==> config.mk <==
export PLATFORM = ihp-sg13g2
export DESIGN_NAME = voice_scheduler_flat
export DESIGN_NICKNAME = d
export VERILOG_FILES = /design/src/rtl/voice_scheduler_if.sv /design/src/rtl/voice_scheduler.sv /design/src/flat_wrapper.sv
export SDC_FILE = /design/constraint.sdc
export NUM_CORES = 1
export LEC_CHECK = 0
export ABC_CLOCK_PERIOD_IN_PS = 3200
export BUFFER_PORTS_ARGS = -buffer_cell sg13g2_buf_2
export CORE_MARGIN = 24
export CORE_UTILIZATION = 56
export CTS_CLUSTER_DIAMETER = 50
export DETAILED_ROUTE_END_ITERATION = 7
export PLACE_DENSITY = 0.82
export REMOVE_ABC_BUFFERS = 1
export SETUP_SLACK_MARGIN = 0.3
export SLEW_MARGIN = 30
export SYNTH_ARGS = -nofsm -noshare
export SYNTH_HDL_FRONTEND = slang
export SYNTH_SLANG_ARGS = --single-unit
==> constraint.sdc <==
create_clock -name clock_50_000_000 -period 3.2 [get_ports clock_50_000_000]
set_input_delay 0.32 -clock clock_50_000_000 [delete_from_list [all_inputs] [get_ports clock_50_000_000]]
set_output_delay 0.32 -clock clock_50_000_000 [all_outputs]
set_load 0.02 [all_outputs]
==> src/rtl/voice_scheduler_if.sv <==
// Engine-side request/response channel of the voice scheduler.
// The master modport is the scheduler and the slave modport is the shared synthesis engine.
interface voice_scheduler_if #(
  parameter int NUM_VOICES   = 4,
  parameter int SAMPLE_WIDTH = 24
);
  localparam int VW = (NUM_VOICES > 1) ? $clog2(NUM_VOICES) : 1;

  logic                           req_valid;
  logic                           req_ready;
  logic [VW-1:0]                  req_voice;
  logic [6:0]                     req_note;
  logic [6:0]                     req_velocity;
  logic                           resp_valid;
  logic signed [SAMPLE_WIDTH-1:0] resp_sample;

  modport master (
    output req_valid, req_voice, req_note, req_velocity,
    input  req_ready, resp_valid, resp_sample
  );

  modport slave (
    input  req_valid, req_voice, req_note, req_velocity,
    output req_ready, resp_valid, resp_sample
  );
endinterface

==> src/rtl/voice_scheduler.sv <==
// Time-multiplexes one synthesis engine across NUM_VOICES slots and emits one mixed sample per tick.
// Define VOICE_SCHEDULER_SATURATE_EN for a clamped voice sum instead of the default average.
module voice_scheduler #(
  parameter int NUM_VOICES   = 4,
  parameter int SAMPLE_WIDTH = 24
) (
  input  logic                           clock_50_000_000,
  input  logic                           reset,
  input  logic                           sample_tick,
  input  logic [NUM_VOICES-1:0][14:0]    pipeline_notes,
  voice_scheduler_if.master              eng,
  output logic signed [SAMPLE_WIDTH-1:0] sample_out,
  output logic                           sample_valid,
  output logic                           overrun,
  output logic                           busy
);
  localparam int LOG2 = $clog2(NUM_VOICES);
  localparam int VW   = (LOG2 > 0) ? LOG2 : 1;
  localparam int PW   = LOG2 + 1;
  localparam int AW   = SAMPLE_WIDTH + LOG2;

  typedef enum logic [1:0] {IDLE, ISSUE, WAIT, DONE} state_t;

  state_t                         state_q, state_d;
  logic [PW-1:0]                  ptr_q, ptr_d;
  logic signed [AW-1:0]           acc_q, acc_d;
  logic [NUM_VOICES-1:0]          snap_active_q, snap_active_d;
  logic [NUM_VOICES-1:0][6:0]     snap_note_q, snap_note_d;
  logic [NUM_VOICES-1:0][6:0]     snap_vel_q, snap_vel_d;
  logic signed [SAMPLE_WIDTH-1:0] sample_out_q, sample_out_d;
  logic                           sample_valid_q, sample_valid_d;
  logic                           overrun_q, overrun_d;

  logic [VW-1:0]                  slot;
  logic                           last_slot;
  logic signed [AW-1:0]           resp_ext;
  logic signed [SAMPLE_WIDTH-1:0] result;

  assign slot      = ptr_q[VW-1:0];
  assign last_slot = (ptr_q == PW'(NUM_VOICES - 1));
  assign resp_ext  = {{LOG2{eng.resp_sample[SAMPLE_WIDTH-1]}}, eng.resp_sample};

`ifdef VOICE_SCHEDULER_SATURATE_EN
  localparam logic signed [AW-1:0] SAT_MAX = {{(LOG2 + 1){1'b0}}, {(SAMPLE_WIDTH - 1){1'b1}}};
  localparam logic signed [AW-1:0] SAT_MIN = {{(LOG2 + 1){1'b1}}, {(SAMPLE_WIDTH - 1){1'b0}}};

  always_comb begin
    if (acc_q > SAT_MAX)      result = SAT_MAX[SAMPLE_WIDTH-1:0];
    else if (acc_q < SAT_MIN) result = SAT_MIN[SAMPLE_WIDTH-1:0];
    else                      result = acc_q[SAMPLE_WIDTH-1:0];
  end
`else
  // Dropping the low LOG2 bits is the arithmetic shift, so rounding is toward -inf.
  logic unused_acc_lsbs;
  assign result          = acc_q[AW-1:LOG2];
  assign unused_acc_lsbs = ^acc_q[LOG2-1:0];
`endif

  // NOTE: every always_comb output gets a default first so no path can infer a latch.
  always_comb begin
    state_d        = state_q;
    ptr_d          = ptr_q;
    acc_d          = acc_q;
    snap_active_d  = snap_active_q;
    snap_note_d    = snap_note_q;
    snap_vel_d     = snap_vel_q;
    sample_out_d   = sample_out_q;
    sample_valid_d = 1'b0;
    overrun_d      = sample_tick && (state_q != IDLE);
    eng.req_valid    = 1'b0;
    eng.req_voice    = slot;
    eng.req_note     = snap_note_q[slot];
    eng.req_velocity = snap_vel_q[slot];

    unique case (state_q)
      IDLE: begin
        if (sample_tick) begin
          for (int i = 0; i < NUM_VOICES; i++) begin
            snap_active_d[i] = pipeline_notes[i][14];
            snap_note_d[i]   = pipeline_notes[i][13:7];
            snap_vel_d[i]    = pipeline_notes[i][6:0];
          end
          ptr_d   = '0;
          acc_d   = '0;
          state_d = ISSUE;
        end
      end
      ISSUE: begin
        // Leaving straight to DONE from the last slot keeps the idle frame at NUM_VOICES+2 cycles.
        if (ptr_q == PW'(NUM_VOICES)) begin
          state_d = DONE;
        end else if (!snap_active_q[slot]) begin
          ptr_d   = ptr_q + PW'(1);
          state_d = last_slot ? DONE : ISSUE;
        end else begin
          eng.req_valid = 1'b1;
          if (eng.req_ready) state_d = WAIT;
        end
      end
      WAIT: begin
        if (eng.resp_valid) begin
          acc_d   = acc_q + resp_ext;
          ptr_d   = ptr_q + PW'(1);
          state_d = last_slot ? DONE : ISSUE;
        end
      end
      DONE: begin
        sample_out_d   = result;
        sample_valid_d = 1'b1;
        state_d        = IDLE;
      end
      default: state_d = IDLE;
    endcase
  end

  // NOTE: the snapshot table is a handful of flops, so it is reset along with the rest of the state.
  always_ff @(posedge clock_50_000_000 or posedge reset) begin
    if (reset) begin
      state_q        <= IDLE;
      ptr_q          <= '0;
      acc_q          <= '0;
      snap_active_q  <= '0;
      snap_note_q    <= '0;
      snap_vel_q     <= '0;
      sample_out_q   <= '0;
      sample_valid_q <= 1'b0;
      overrun_q      <= 1'b0;
    end else begin
      state_q        <= state_d;
      ptr_q          <= ptr_d;
      acc_q          <= acc_d;
      snap_active_q  <= snap_active_d;
      snap_note_q    <= snap_note_d;
      snap_vel_q     <= snap_vel_d;
      sample_out_q   <= sample_out_d;
      sample_valid_q <= sample_valid_d;
      overrun_q      <= overrun_d;
    end
  end

  assign sample_out   = sample_out_q;
  assign sample_valid = sample_valid_q;
  assign overrun      = overrun_q;
  assign busy         = (state_q != IDLE);
endmodule

==> src/flat_wrapper.sv <==
// flat-port wrapper written by rule: the top's interface ports become plain ports
module voice_scheduler_flat 
#(
  parameter int NUM_VOICES   = 4,
  parameter int SAMPLE_WIDTH = 24
)
  (clock_50_000_000, reset, sample_tick, pipeline_notes, sample_out, sample_valid, overrun, busy, eng_req_valid, eng_req_voice, eng_req_note, eng_req_velocity, eng_req_ready, eng_resp_valid, eng_resp_sample);
  voice_scheduler_if #(.NUM_VOICES(NUM_VOICES), .SAMPLE_WIDTH(SAMPLE_WIDTH)) eng_i ();
  input  logic clock_50_000_000;
  input  logic reset;
  input  logic sample_tick;
  input  logic [NUM_VOICES-1:0][14:0] pipeline_notes;
  output logic signed [SAMPLE_WIDTH-1:0] sample_out;
  output logic sample_valid;
  output logic overrun;
  output logic busy;
  output wire logic [$bits(eng_i.req_valid)-1:0] eng_req_valid;
  output wire logic [$bits(eng_i.req_voice)-1:0] eng_req_voice;
  output wire logic [$bits(eng_i.req_note)-1:0] eng_req_note;
  output wire logic [$bits(eng_i.req_velocity)-1:0] eng_req_velocity;
  input wire logic [$bits(eng_i.req_ready)-1:0] eng_req_ready;
  input wire logic [$bits(eng_i.resp_valid)-1:0] eng_resp_valid;
  input wire logic [$bits(eng_i.resp_sample)-1:0] eng_resp_sample;
  assign eng_req_valid = eng_i.req_valid;
  assign eng_req_voice = eng_i.req_voice;
  assign eng_req_note = eng_i.req_note;
  assign eng_req_velocity = eng_i.req_velocity;
  assign eng_i.req_ready = eng_req_ready;
  assign eng_i.resp_valid = eng_resp_valid;
  assign eng_i.resp_sample = eng_resp_sample;
  voice_scheduler #(.NUM_VOICES(NUM_VOICES), .SAMPLE_WIDTH(SAMPLE_WIDTH)) u_core (.clock_50_000_000(clock_50_000_000), .reset(reset), .sample_tick(sample_tick), .pipeline_notes(pipeline_notes), .eng(eng_i), .sample_out(sample_out), .sample_valid(sample_valid), .overrun(overrun), .busy(busy));
endmodule
# Word level (Yosys, flattened, before mapping)
# Index checks and enable logic that the tools add are counted.
# totals
reg_bits,117
input_bits,89
output_inout_bits,44
wordCells,62
# classes
add_sub_neg,2
magnitude_cmp,1
n_eq_ne,10
n_mux,25
reduce_logical,9
# op_table
cell,n
$mux 26,2
$pmux 26 s2,1
$bmux 7 s2,2
$add 26x24->26,1
$mux 7,2
$mux 2,6
$mux 3,4
$pmux 3 s3,1
$ne 2x2->1 const B,4
$pmux 2 s4,1
$reduce_and 3->1,2
$mux 1,5
$reduce_and 5->1,1
$eq 2x2->1 const B,2
$ne 4x3->1 const B,1
$reduce_bool 2->1,2
$add 3x1->3 const B,1
$eq 3x2->1 const B,1
$eq 3x3->1 const B,1
$lt 2x3->1 const B,1
$reduce_bool 3->1,1
$bmux 1 s2,1
$eq 2x1->1 const B,1
$logic_not 2->1,1
2 further kinds,2

# Depth between registers and ports, before layout
# Gate-level depths: netlist of the first run.
# depth
depth_word,5
ltp_mapped,14
ltp_nobuf,11

# Worst setup path before layout of the first run
# OpenSTA, ideal clock, no wires.
# synth_timing
kind,in2reg
startpoint,input port eng_resp_sample[0]
endpoint,register u_core.acc_q[25]
setup_ps,128
arrival_time_ps,1898
t_required_ps,3072
slack_ps,1174
stages,14
path_buffers,3
path_cell_list,buf_2 a21o_1 a221oi_1 nand3b_1 a21o_2 a221oi_1 o21ai_1 nand3b_1 buf_2 a221oi_1 buf_2 or4_1 a21o_1 a22oi_1
# synth_via
elab_chain_len,3
# synth_lines
element,line_no,source
from (decl),flat_wrapper.sv:23,input wire logic [$bits(eng_i.resp_sample)-1:0] eng_resp_sample;
$add 26x24->26,voice_scheduler.sv:102,acc_d = acc_q + resp_ext;
$mux 26,voice_scheduler.sv:101,if (eng.resp_valid) begin
$pmux 26 s2,voice_scheduler.sv:75,unique case (state_q)
to (signal assigned),voice_scheduler.sv:121,acc_q <= '0;
to (signal assigned),voice_scheduler.sv:131,acc_q <= acc_d;
to (decl),voice_scheduler.sv:26,"logic signed [AW-1:0] acc_q, acc_d;"
# No other way between the ends. The select of a mux whose other input is x is not followed.
# A chain may end at the register's enable or synchronous reset.

# Worst setup path in the final report of the first run
# layout_timing
startpoint,register u_core.acc_q[2]
endpoint,register u_core.acc_q[24]
# layout_via
elab_chain_len,3
# layout_lines
element,line_no
$add 26x24->26,voice_scheduler.sv:102
$mux 26,voice_scheduler.sv:101
$pmux 26 s2,voice_scheduler.sv:75
# No other way between the ends. The select of a mux whose other input is x is not followed.

==> flow_summary.yaml, run 1 <==
die:
  initial_core_util_pct: 57.8
  die_h_um: 192
  floorplan.die_area_um2: 36900
  floorplan_core_area_um2: 20100
  floorplan.tapcells: 0
  die-width_um: 192
  ios: 133
  rows: 37
finish:
  antenna_cells: 0
  count_of_placed_standard_cells_in_the_final_layout_fillers_left_out: 831
  net_total_in_the_final_layout: 911
  areaGrowthSynthToFinish_pct: 22.9
  ratio_of_cells_with_drive_above_1_in_the_final_layout_pct: 22.0
  fillCellCount: 899
pwr:
  p_switching_mw: 1.93
  seq_power_share_pct: 43.8
  power.share.clock_pct: 29.0
  switching_share_pct: 26.7
  power_report.internal_total_mw: 5.31
  power_density_nw_per_um2: 506
  peakVddDrop_uv: 5880
  leakage_nw: 480
  p_comb_share_pct: 27.2
job:
  number_of_max_cap_violations: 0
timing:
  final-max-slew-violation-count: 0
  timing_hold_violations_final: 0
  max_clock_freq_ghz: 0.433
  timing.slew.headroom_pct: 83.4
  post-route-period-util_pct: 72.2
  worst_slew_pin_slew_ns: 0.415
  finalSetupViolations: 0
  drv_fanout: 1
  finClkSkew_ns: 0.00617
  finalWorstPathRequiredPeriod_ns: 2.31
  rsz0062_at_grt: "no"
  setup-tns-final_ns: 0
clock_network:
  cts-buffers-inserted: 49
  max-clock-path-buffers: 3
  clock_latency_ns: 0.36
  cts-hold-fix-buffers: 0
  ctsRootBufferMaster: "sg13g2_buf_8"
  cts_setup_buffers: 0
  tritoncts: "built"
  cts_sinks: 117
  worst_setup_hold_path_clk_slew_ns: 0.02
  h-tree-depth: 5
  cts-resized-gates: 0
hold_path:
  worstHoldStart: "sample_tick"
  min-delay-path-class: "in -> reg"
route:
  drt_drc_violations_left: 0
  wirelength_um: 26600
  detailedRoute.firstPassIterationCount: 5
  route.antenna.remaining_nets: 0
  routed-via-count: 5629
  first_iter_violations: 358
  avgViaCountPerCell: 6.77
  routed_wire_length_per_instance_um: 32.0
placement:
  numPortBuffers: 132
  gp_congestion: 0.602
  place_inst: 771
  post-dp-hpwl_um: 19100
worst_setup_path:
  timing.rr.start: "u_core.acc_q[2]"
  worstSetupPathType: "reg -> reg"
  crit_path_max_fanout: 7
  critical_path.n_buffers_inverters: 0
  slowest_stage: "sg13g2_a221oi_1"
  worst_setup_path_startpoint: "u_core.acc_q[2]"
  worst_ep_required_time_ns: 3.43
  worst_path_most_repeated_cell: "sg13g2_a221oi_1"
  path_delay_family: "compound AO/OA/AOI/OAI gates"
  startpoint_type: "flip-flop"
  critical_path.endpoint_type: "flip-flop"
  cp_data_arrival_time_ns: 2.54
  timing.critical_path.cells: "a22oi_1 > nand3_1 > a221oi_1 > a21o_2 > a221oi_1 > o21ai_1 > nand3b_1 > a221oi_1 > nor2_1 > or4_1 > nand4_1"
  timing.critical_path.slowest_cell_delay_ns: 0.36
global_routing:
  overall_overflow_remaining_after_global_route: 0
  first_global_vias: 5683
  grt_first_pass_wirelength_um: 41000
  number_of_antenna_violations_at_the_first_check_in_global_routing: 0
  grt_max_degree: 17
  total_track_usage_pct: 9.75
yosys:
  avgSynthCellArea_um2: 18.2
  netlist_top_cells_area: "sg13g2_dfrbpq_1 (49%), sg13g2_mux2_1 (12%), sg13g2_o21ai_1 (5.6%), sg13g2_mux4_1 (4.9%), sg13g2_nand2_1 (3.1%)"
  synth.top_cell.area_share_pct: 49.2
  netlist.top_cell.by_area: "sg13g2_dfrbpq_1"
  synthesis.yosys.warnings: 1
  yosysUniqueCellTypes: 30
  synth_seq_cells: 117
  mappedNetlistArea_um2: 11600
  synthCells: 640
  synth.yosys.seq_area_share_pct: 49.2
outcome:
  outcome: "complete, but fails checks"
  violations: "max-fanout violations"
## sequential cells by signal (all words and copies together), names as in the netlist
signal / flops
u_core.acc_q: 26
u_core.overrun: 1
u_core.ptr_q: 3
u_core.sample_out: 24
u_core.sample_valid: 1
u_core.snap_active_q: 4
u_core.snap_note_q: 28
u_core.snap_vel_q: 28
u_core.state_q: 2
## layout by cell type (no fill, tap or decap), drive strengths merged, types with 15 or more instances in the layout
cell type	instances
a22oi	18
mux4	15
inv	45
a21oi	26
nand3	30
o21ai	72
dfrbpq	117
nand2	50
a21o	24
buf	233
nor2	37
mux2	74
## kinds of logic after synthesis
family | Yosys count | share of synthesized area, %
and+or+nand+nor | 183 | 13.8
buffers and inverters | 87 | 5.63
muxes | 89 | 16.4
xor gates and xnor gates | 15 | 1.87
DFF | 117 | 49.2
AOI/OAI and AO/OA | 149 | 13.1
## worst reg2reg max path, delay by kind of cell, from the launching register on
family	cells	stage delay, ns
and+or+nand+nor	5	0.74
AOI/OAI and AO/OA	6	1.20
DFF	1	0.23
## layout make-up
cell class | count | area [um^2] | share of cell area [%]
Inverter | 34 | 185 | 1.29
Sequential cell | 117 | 5730 | 40.0
Clock buffer | 49 | 1500 | 10.5
Timing Repair Buffer | 184 | 1570 | 11.0
Multi-Input combinational cell | 436 | 5260 | 36.7
Clock inverter | 11 | 59.9 | 0.418
## path summary, 6_finish.rpt
check / endpoint / slack [ns] / cells after the start
setup reg to reg: u_core.acc_q[24] / 0.89 / 11
hold / removal: u_core.overrun / 0.14 / 2
min in group asynchronous: u_core.acc_q[10] / 0.41 / 3
max in group asynchronous: u_core.snap_vel_q[6] / 2.00 / 6
hold reg to reg: u_core.sample_out[21] / 0.28 / 2
setup / recovery: u_core.acc_q[24] / 0.89 / 11
## synthesized netlist by cell type
master	count
sg13g2_nor3_1	14
sg13g2_or2_1	5
sg13g2_or3_2	1
sg13g2_mux2_1	74
sg13g2_a22oi_1	18
sg13g2_and2_1	7
sg13g2_nand2_1	50
sg13g2_nand3b_1	6
sg13g2_inv_1	34
sg13g2_a21oi_1	26
sg13g2_a21o_1	23
sg13g2_nand2b_1	3
sg13g2_a221oi_1	9
sg13g2_buf_2	11
sg13g2_o21ai_1	72
sg13g2_or4_1	3
sg13g2_nand3_1	30
sg13g2_mux4_1	15
sg13g2_nor2_1	37
sg13g2_nor2b_1	7
sg13g2_nand4_1	5
sg13g2_nor4_1	4
sg13g2_or3_1	6
sg13g2_dfrbpq_1	117
sg13g2_and3_1	5
sg13g2_xnor2_1	10
sg13g2_buf_1	38
sg13g2_a21o_2	1
sg13g2_xor2_1	5
sg13g2_buf_8	4
## layer usage
layer	track usage [%]	wire length, um	vias up	share of wire, %
Metal5	0	0	-	0
Metal4	0.0730	975	0	3.7
Metal3	14.8	11600	216	44
Metal2	25.3	14000	2650	53
Metal1	-	-	2763	-
## power by group through the flow
| stage | Clock [mW] | Sequential [mW] | Combinational, mW |
|---|---|---|---|
| 4_1_cts | 2.11 | 3.17 | 1.97 |
| 2_1_floorplan | 0 | 3.22 | 1.29 |
| 6_report | 2.10 | 3.18 | 1.97 |
| 3_3_place_gp | 0 | 3.13 | 1.87 |
| 3_5_place_dp | 0 | 3.17 | 1.92 |
| 5_1_grt | 2.19 | 3.23 | 2.14 |
## per-stage QoR
| step | power (mW) | utilization, % | setup WS [ns] | area, um^2 | hold WS (ns) |
|---|---|---|---|---|---|
| after global placement | 5.00 | 63.3 | 0.819 | 12700 | 0.274 |
| after global routing | 7.55 | 71.1 | 0.600 | 14300 | 0.110 |
| after detailed placement | 5.10 | 63.3 | 0.735 | 12700 | 0.277 |
| after floorplan | 4.51 | - | 0.664 | 11200 | 0.280 |
| after CTS | 7.25 | 71.1 | 0.897 | 14300 | 0.115 |
| final | 7.24 | 71.1 | 0.890 | 14300 | 0.135 |
Note: power is estimated with default switching activity, not from simulation.
==> run 2, diff against run 1 <==
--- a/config.mk
+++ b/config.mk
@@ -5,7 +5,7 @@
 export SDC_FILE = /design/constraint.sdc
 export NUM_CORES = 1
 export LEC_CHECK = 0
-export ABC_CLOCK_PERIOD_IN_PS = 3200
+export ABC_CLOCK_PERIOD_IN_PS = 2200
 export BUFFER_PORTS_ARGS = -buffer_cell sg13g2_buf_2
 export CORE_MARGIN = 24
 export CORE_UTILIZATION = 56
==> constraint.sdc (replaced) <==
create_clock -name clock_50_000_000 -period 2.2 [get_ports clock_50_000_000]
set_input_delay 0.22 -clock clock_50_000_000 [delete_from_list [all_inputs] [get_ports clock_50_000_000]]
set_output_delay 0.22 -clock clock_50_000_000 [all_outputs]
set_load 0.02 [all_outputs]
==> run 2 against run 1 <==
The flow still finishes with violations (max-fanout violations). Global-route usage fell by 0.24 points. Die area did not move. Maximum frequency increased by 17%. Combinational power increased by 50%. Final cell count rose by 4.3%. Count of clock-buffer cells in the layout unchanged. Design area is 2.4% higher. Clock power up 46%. Sequential share of layout area down 0.87 points. Flip-flop and latch count stayed put. Hold slack got worse by 0.096 ns. Sequential power grew 45%. Critical path type unchanged. Critical endpoint is now u_core.acc_q[17]. Largest cell class unchanged.
==> flow_summary.yaml, run 2 (synthesis results as in run 1) <==
outcome:
  outcome: "complete, but fails checks"
  violations: "max-fanout violations"
clock_network:
  h-tree-depth: 5
  max-clock-path-buffers: 3
  cts_sinks: 117
  clock_latency_ns: 0.36
  ctsRootBufferMaster: "sg13g2_buf_8"
  tritoncts: "built"
  cts-hold-fix-buffers: 0
  worst_setup_hold_path_clk_slew_ns: 0.03
  cts-buffers-inserted: 49
global_routing:
  number_of_antenna_violations_at_the_first_check_in_global_routing: 0
  overall_overflow_remaining_after_global_route: 0
  first_global_vias: 5596
  total_track_usage_pct: 9.51
  grt_first_pass_wirelength_um: 40200
  grt_max_degree: 17
route:
  metal2_routed_length_um: 14200
  routed_wire_length_per_instance_um: 30.9
  top_signal_layer_used: "Metal4"
  metal4RoutedLength_um: 828
  first_iter_violations: 522
  routed-via-count: 5746
  drt_drc_violations_left: 0
  wirelength_um: 26800
  detailedRoute.firstPassIterationCount: 4
  avgViaCountPerCell: 6.63
  route.antenna.remaining_nets: 0
  detailroute.wirelength.metal3_um: 11800
timing:
  timing.slew.headroom_pct: 79.1
  setup-tns-final_ns: 0
  timing_hold_violations_final: 0
  final-max-slew-violation-count: 0
  finalSetupViolations: 0
  rsz0062_at_grt: "yes"
  drv_fanout: 1
  max_clock_freq_ghz: 0.508
  finalWorstPathRequiredPeriod_ns: 1.97
  finClkSkew_ns: 0.00757
  post-route-period-util_pct: 89.5
  worst_slew_pin_slew_ns: 0.524
hold_path:
  min-delay-path-class: "in -> reg"
pwr:
  leakage_nw: 470
  peakVddDrop_uv: 22000
  power_density_nw_per_um2: 725
worst_setup_path:
  worst-r2r-cell-count: 13
  worst_setup_path_startpoint: "u_core.acc_q[0]"
  critPathCapture: "u_core.acc_q[17]"
  worst_r2r_end: "u_core.acc_q[17]"
  timing.rr.start: "u_core.acc_q[0]"
  worst_ep_required_time_ns: 2.43
  crit_path_max_fanout: 5
  worstSetupPathType: "reg -> reg"
  reg2reg_setup_slack_ns: 0.23
  cp_data_arrival_time_ns: 2.20
  critical_path.endpoint_type: "flip-flop"
  startpoint_type: "flip-flop"
die:
  ios: 133
  floorplan.tapcells: 0
  die-width_um: 192
  initial_core_util_pct: 57.8
  rows: 37
  die_h_um: 192
  floorplan.die_area_um2: 36900
  floorplan_core_area_um2: 20100
finish:
  antenna_cells: 0
  layout.cells.most_common: "sg13g2_buf_2"
  count_of_placed_standard_cells_in_the_final_layout_fillers_left_out: 867
  net_total_in_the_final_layout: 947
  ratio_of_cells_with_drive_above_1_in_the_final_layout_pct: 24.0
  reg_top3: "u_core.snap_note_q (28), u_core.snap_vel_q (28), u_core.acc_q (26)"
  areaGrowthSynthToFinish_pct: 25.9
  most-common-layout-cells: "sg13g2_buf_2 (140), sg13g2_dfrbpq_1 (110), sg13g2_buf_1 (80), sg13g2_mux2_1 (74), sg13g2_o21ai_1 (72)"
placement:
  post-dp-hpwl_um: 19200
  gp_congestion: 0.602
  numPortBuffers: 132
  place_inst: 778
job:
  number_of_max_cap_violations: 0
[run 2: cell count changes in the layout (fill, tap and decap cells not counted), moves of 5 or more]
cell,delta
sg13g2_buf_1,+28
sg13g2_buf_2,+8
sg13g2_dfrbpq_1,-7
sg13g2_dfrbpq_2,+7
sg13g2_a21oi_1,-5
sg13g2_a21oi_2,+5
[run 2: per-layer routing]
metal | GRT usage, % | vias to the layer above
Metal5 | 0 | -
Metal2 | 24.6 | 2735
Metal3 | 14.5 | 175
Metal1 | - | 2836
Metal4 | 0.0608 | 0
[run 2: cell type report]
class                           instances  area [um^2]
Sequential cell                       117         5740
Fill cell                             837         5480
Multi-Input combinational cell        436         5320
Timing Repair Buffer                  220         1850
Clock buffer                           49         1500
Inverter                               34          185
Clock inverter                         11         59.9
[run 2: stage by stage]
stage | hold WS [ns] | util, % | total power [mW] | instance area (um^2) | setup WS, ns
2_1_floorplan | 0.280 | - | 6.55 | 11200 | -0.336
3_3_place_gp | 0.275 | 63.6 | 7.28 | 12800 | 0.162
3_5_place_dp | 0.277 | 63.6 | 7.41 | 12800 | 0.0524
4_1_cts | 0.0133 | 72.2 | 10.6 | 14500 | 0.289
5_1_grt | 0.0201 | 72.8 | 11.1 | 14700 | 0.108
6_report | 0.0389 | 72.8 | 10.6 | 14700 | 0.230
[run 2: critical path, stage by stage, from the launching register on]
cell and delay (ns):
sg13g2_dfrbpq_2 0.20, sg13g2_a21o_1 0.12, sg13g2_a221oi_1 0.11, sg13g2_nand3b_1 0.18, sg13g2_a21o_2 0.19, sg13g2_buf_1 0.07, sg13g2_buf_1 0.06, sg13g2_a21oi_1 0.13
sg13g2_a21oi_1 0.10, sg13g2_a21oi_1 0.17, sg13g2_a21oi_1 0.13, sg13g2_or3_1 0.17, sg13g2_a21o_1 0.12, sg13g2_a22oi_1 0.09
[run 2: repair_timing]
item / CTS / global route
setup buffers: 17 / 12
pin swaps: 18 / 22
cloned: 0 / 0
endpoints found under the setup margin: 12 / 14
resized for setup: 14 / 6
[run 2: how the worst min path moves through the flow]
| stage | from | endpoint | slack [ns] | cells after the start |
|---|---|---|---|---|
| 2_1_floorplan | u_core.acc_q[15] | u_core.acc_q[15] | 0.28 | 2 |
| 4_1_cts | sample_tick | u_core.overrun | 0.01 | 2 |
| 6_report | sample_tick | u_core.overrun | 0.04 | 2 |
| 5_1_grt | sample_tick | u_core.overrun | 0.02 | 2 |
| 3_3_place_gp | u_core.sample_out[13] | u_core.sample_out[13] | 0.27 | 2 |
| 3_5_place_dp | u_core.sample_out[6] | u_core.sample_out[6] | 0.28 | 2 |
[run 2: report_power, final]
part | total [mW] | switching (mW) | internal, mW
clock network | 3.07 | 0.899 | 2.17
logic | 2.96 | 1.52 | 1.43
registers | 4.61 | 0.419 | 4.19
==> run 3, diff against run 2 <==
--- a/config.mk
+++ b/config.mk
@@ -6,12 +6,14 @@
 export NUM_CORES = 1
 export LEC_CHECK = 0
 export ABC_CLOCK_PERIOD_IN_PS = 2200
-export BUFFER_PORTS_ARGS = -buffer_cell sg13g2_buf_2
+export CELL_PAD_IN_SITES_DETAIL_PLACEMENT = 1
+export CELL_PAD_IN_SITES_GLOBAL_PLACEMENT = 1
 export CORE_MARGIN = 24
-export CORE_UTILIZATION = 56
+export CORE_UTILIZATION = 51
 export CTS_CLUSTER_DIAMETER = 50
 export DETAILED_ROUTE_END_ITERATION = 7
-export PLACE_DENSITY = 0.82
+export DONT_BUFFER_PORTS = 1
+export PLACE_DENSITY_LB_ADDON = 0.1
 export REMOVE_ABC_BUFFERS = 1
 export SETUP_SLACK_MARGIN = 0.3
 export SLEW_MARGIN = 30
==> run 3 against run 2 <==
The run still ends with max-fanout violations unresolved. Die area up 7.3%. Maximum frequency down 1.0%. Utilization down 7.4 points. Clock power about the same. Critical path type unchanged. Worst setup slack worse by 0.020 ns. Register-to-register slack worse by 0.02 ns. Final cell count down 7.8%. Combinational power down 8.1%. Largest power group unchanged.
==> flow_summary.yaml, run 3 (synthesis results as in run 1) <==
finish:
  multiInputGateArea_um2: 5340
  most-common-layout-cells: "sg13g2_dfrbpq_1 (108), sg13g2_buf_1 (82), sg13g2_mux2_1 (74), sg13g2_o21ai_1 (72), sg13g2_dlygate4sd3_1 (62)"
  ratio_of_cells_with_drive_above_1_in_the_final_layout_pct: 10.3
  reg_top3: "u_core.snap_note_q (28), u_core.snap_vel_q (28), u_core.acc_q (26)"
  antenna_cells: 0
  layout.area.seq_um2: 5750
  areaGrowthSynthToFinish_pct: 24.8
  count_of_placed_standard_cells_in_the_final_layout_fillers_left_out: 799
  layout.cells.most_common: "sg13g2_dfrbpq_1"
  net_total_in_the_final_layout: 879
  fillCellCount: 1276
die:
  die_h_um: 199
  die-width_um: 199
  rows: 39
  initial_core_util_pct: 52.4
  floorplan_core_area_um2: 22200
  floorplan.tapcells: 0
  ios: 133
  floorplan.die_area_um2: 39600
pwr:
  switching_share_pct: 28.1
  power_density_nw_per_um2: 731
  power_report.internal_total_mw: 7.64
  peakVddDrop_uv: 7260
  p_switching_mw: 2.98
  power.share.clock_pct: 29.2
  leakage_nw: 526
  p_comb_share_pct: 25.6
  seq_power_share_pct: 45.3
route:
  first_iter_violations: 377
  wirelength_um: 30900
  detailroute.wirelength.metal3_um: 13000
  routed-via-count: 5524
  detailedRoute.firstPassIterationCount: 4
  avgViaCountPerCell: 6.91
  top_signal_layer_used: "Metal4"
  drt_drc_violations_left: 0
  routed_wire_length_per_instance_um: 38.7
  metal4RoutedLength_um: 779
  metal2_routed_length_um: 17100
  route.antenna.remaining_nets: 0
worst_setup_path:
  reg2reg_setup_slack_ns: 0.21
  crit_path_max_fanout: 5
  startpoint_type: "flip-flop"
  worst_setup_path_startpoint: "u_core.acc_q[10]"
  timing.rr.start: "u_core.acc_q[10]"
  cp_data_arrival_time_ns: 2.23
  timing.critical_path.slowest_cell_delay_ns: 0.23
  path_delay_family: "simple AND/OR/NAND/NOR gates"
  timing.critical_path.cells: "xnor2_1 > nor4_2 > buf_1 > and3_1 > nor3_2 > a221oi_1 > o21ai_1 > nand3b_1 > buf_1 > nand4_1 > and3_1 > buf_1 > o21ai_1 > a22oi_1"
  critical_path_depth: 14
  critical_path.endpoint_type: "flip-flop"
  worst_r2r_end: "u_core.acc_q[22]"
  worst_ep_required_time_ns: 2.44
  worst-r2r-cell-count: 14
  worstSetupPathType: "reg -> reg"
  critPathCapture: "u_core.acc_q[22]"
  slowest_stage: "sg13g2_a221oi_1"
  worst_path_most_repeated_cell: "sg13g2_buf_1"
  critical_path.n_buffers_inverters: 3
timing:
  finalWorstPathRequiredPeriod_ns: 1.99
  timing.slew.headroom_pct: 81.3
  worst_slew_pin_slew_ns: 0.470
  max_clock_freq_ghz: 0.503
  drv_fanout: 1
  finClkSkew_ns: 0.00840
  final_hold_slack_ns: 0.0350
  finalSetupViolations: 0
  post-route-period-util_pct: 90.4
  final-max-slew-violation-count: 0
  setup-tns-final_ns: 0
  timing_hold_violations_final: 0
  rsz0062_at_grt: "yes"
global_routing:
  first_global_vias: 5766
  overall_overflow_remaining_after_global_route: 0
  number_of_antenna_violations_at_the_first_check_in_global_routing: 0
  grt_max_degree: 17
  grt_first_pass_wirelength_um: 45200
  total_track_usage_pct: 10.3
outcome:
  violations: "max-fanout violations"
  outcome: "complete, but fails checks"
clock_network:
  tritoncts: "built"
  clock_latency_ns: 0.38
  h-tree-depth: 5
  cts_sinks: 117
  cts-buffers-inserted: 49
  worst_setup_hold_path_clk_slew_ns: 0.02
  max-clock-path-buffers: 3
  ctsRootBufferMaster: "sg13g2_buf_8"
placement:
  place_inst: 644
  numPortBuffers: 0
  post-dp-hpwl_um: 19800
  gp_congestion: 0.600
job:
  number_of_max_cap_violations: 0
hold_path:
  min-delay-path-class: "in -> reg"
## run 3: cell types whose count changed in the layout (fill, tap and decap cells not counted), sizes merged
cell | previous run | this run
buf | 269 | 139
dlygate4sd3 | 0 | 62
## run 3: area by class of cell
class                   instances  area share, %
multi-input cells             436           36.8
clock buffers                  49           10.3
clock inverters                11          0.412
repair buffers                152           11.7
flip-flops and latches        117           39.6
inverters                      34           1.27
## run 3: worst min path at each step
| stage | cells after the start | endpoint | start | slack [ns] |
|---|---|---|---|---|
| global route | 3 | u_core.state_q[0] | eng_req_ready | 0.03 |
| detailed placement | 2 | u_core.ptr_q[2] | u_core.ptr_q[2] | 0.31 |
| finish | 3 | u_core.acc_q[17] | eng_resp_sample[17] | 0.04 |
| global placement | 2 | u_core.ptr_q[2] | u_core.ptr_q[2] | 0.30 |
| CTS | 3 | u_core.state_q[0] | eng_req_ready | 0.006 |
| floorplan | 2 | u_core.acc_q[15] | u_core.acc_q[15] | 0.28 |
## run 3: timing repair
item / 4_1_cts / 5_1_grt
endpoints found under the setup margin: 11 / 19
setup buffers: 21 / 12
pin swaps: 32 / 23
hold buffers: 62 / 0
gates resized for setup: 17 / 10
hold endpoints to repair: 62 / 0
## run 3: metal layers
layer / GRT usage [%] / up-vias
Metal3: 15.4 / 100
Metal4: 0.192 / 0
Metal2: 27.1 / 2724
Metal1: - / 2700
Metal5: 0 / -
## run 3: tightest hold or removal path, stage by stage
cell,delay [ns]
sg13g2_o21ai_1,0.05
sg13g2_nand3_1,0.05
sg13g2_a22oi_1,0.05
## run 3: power groups by stage
stage	sequential [mW]	clock, mW	combinational [mW]
after detailed placement	4.77	0	2.37
after floorplan	4.68	0	1.88
after CTS	4.77	3.07	2.57
after global placement	4.72	0	2.29
final	4.81	3.10	2.72
after global routing	4.89	3.22	2.94
## run 3: metrics by stage
stage / cell area [um^2] / power, mW / utilization (%) / setup slack, ns
floorplan: 11200 / 6.55 / - / -0.336
global placement: 11600 / 7.00 / 52.2 / 0.214
detailed placement: 11600 / 7.14 / 52.2 / 0.132
CTS: 14400 / 10.4 / 64.8 / 0.259
global route: 14500 / 11.0 / 65.4 / 0.0524
finish: 14500 / 10.6 / 65.4 / 0.210
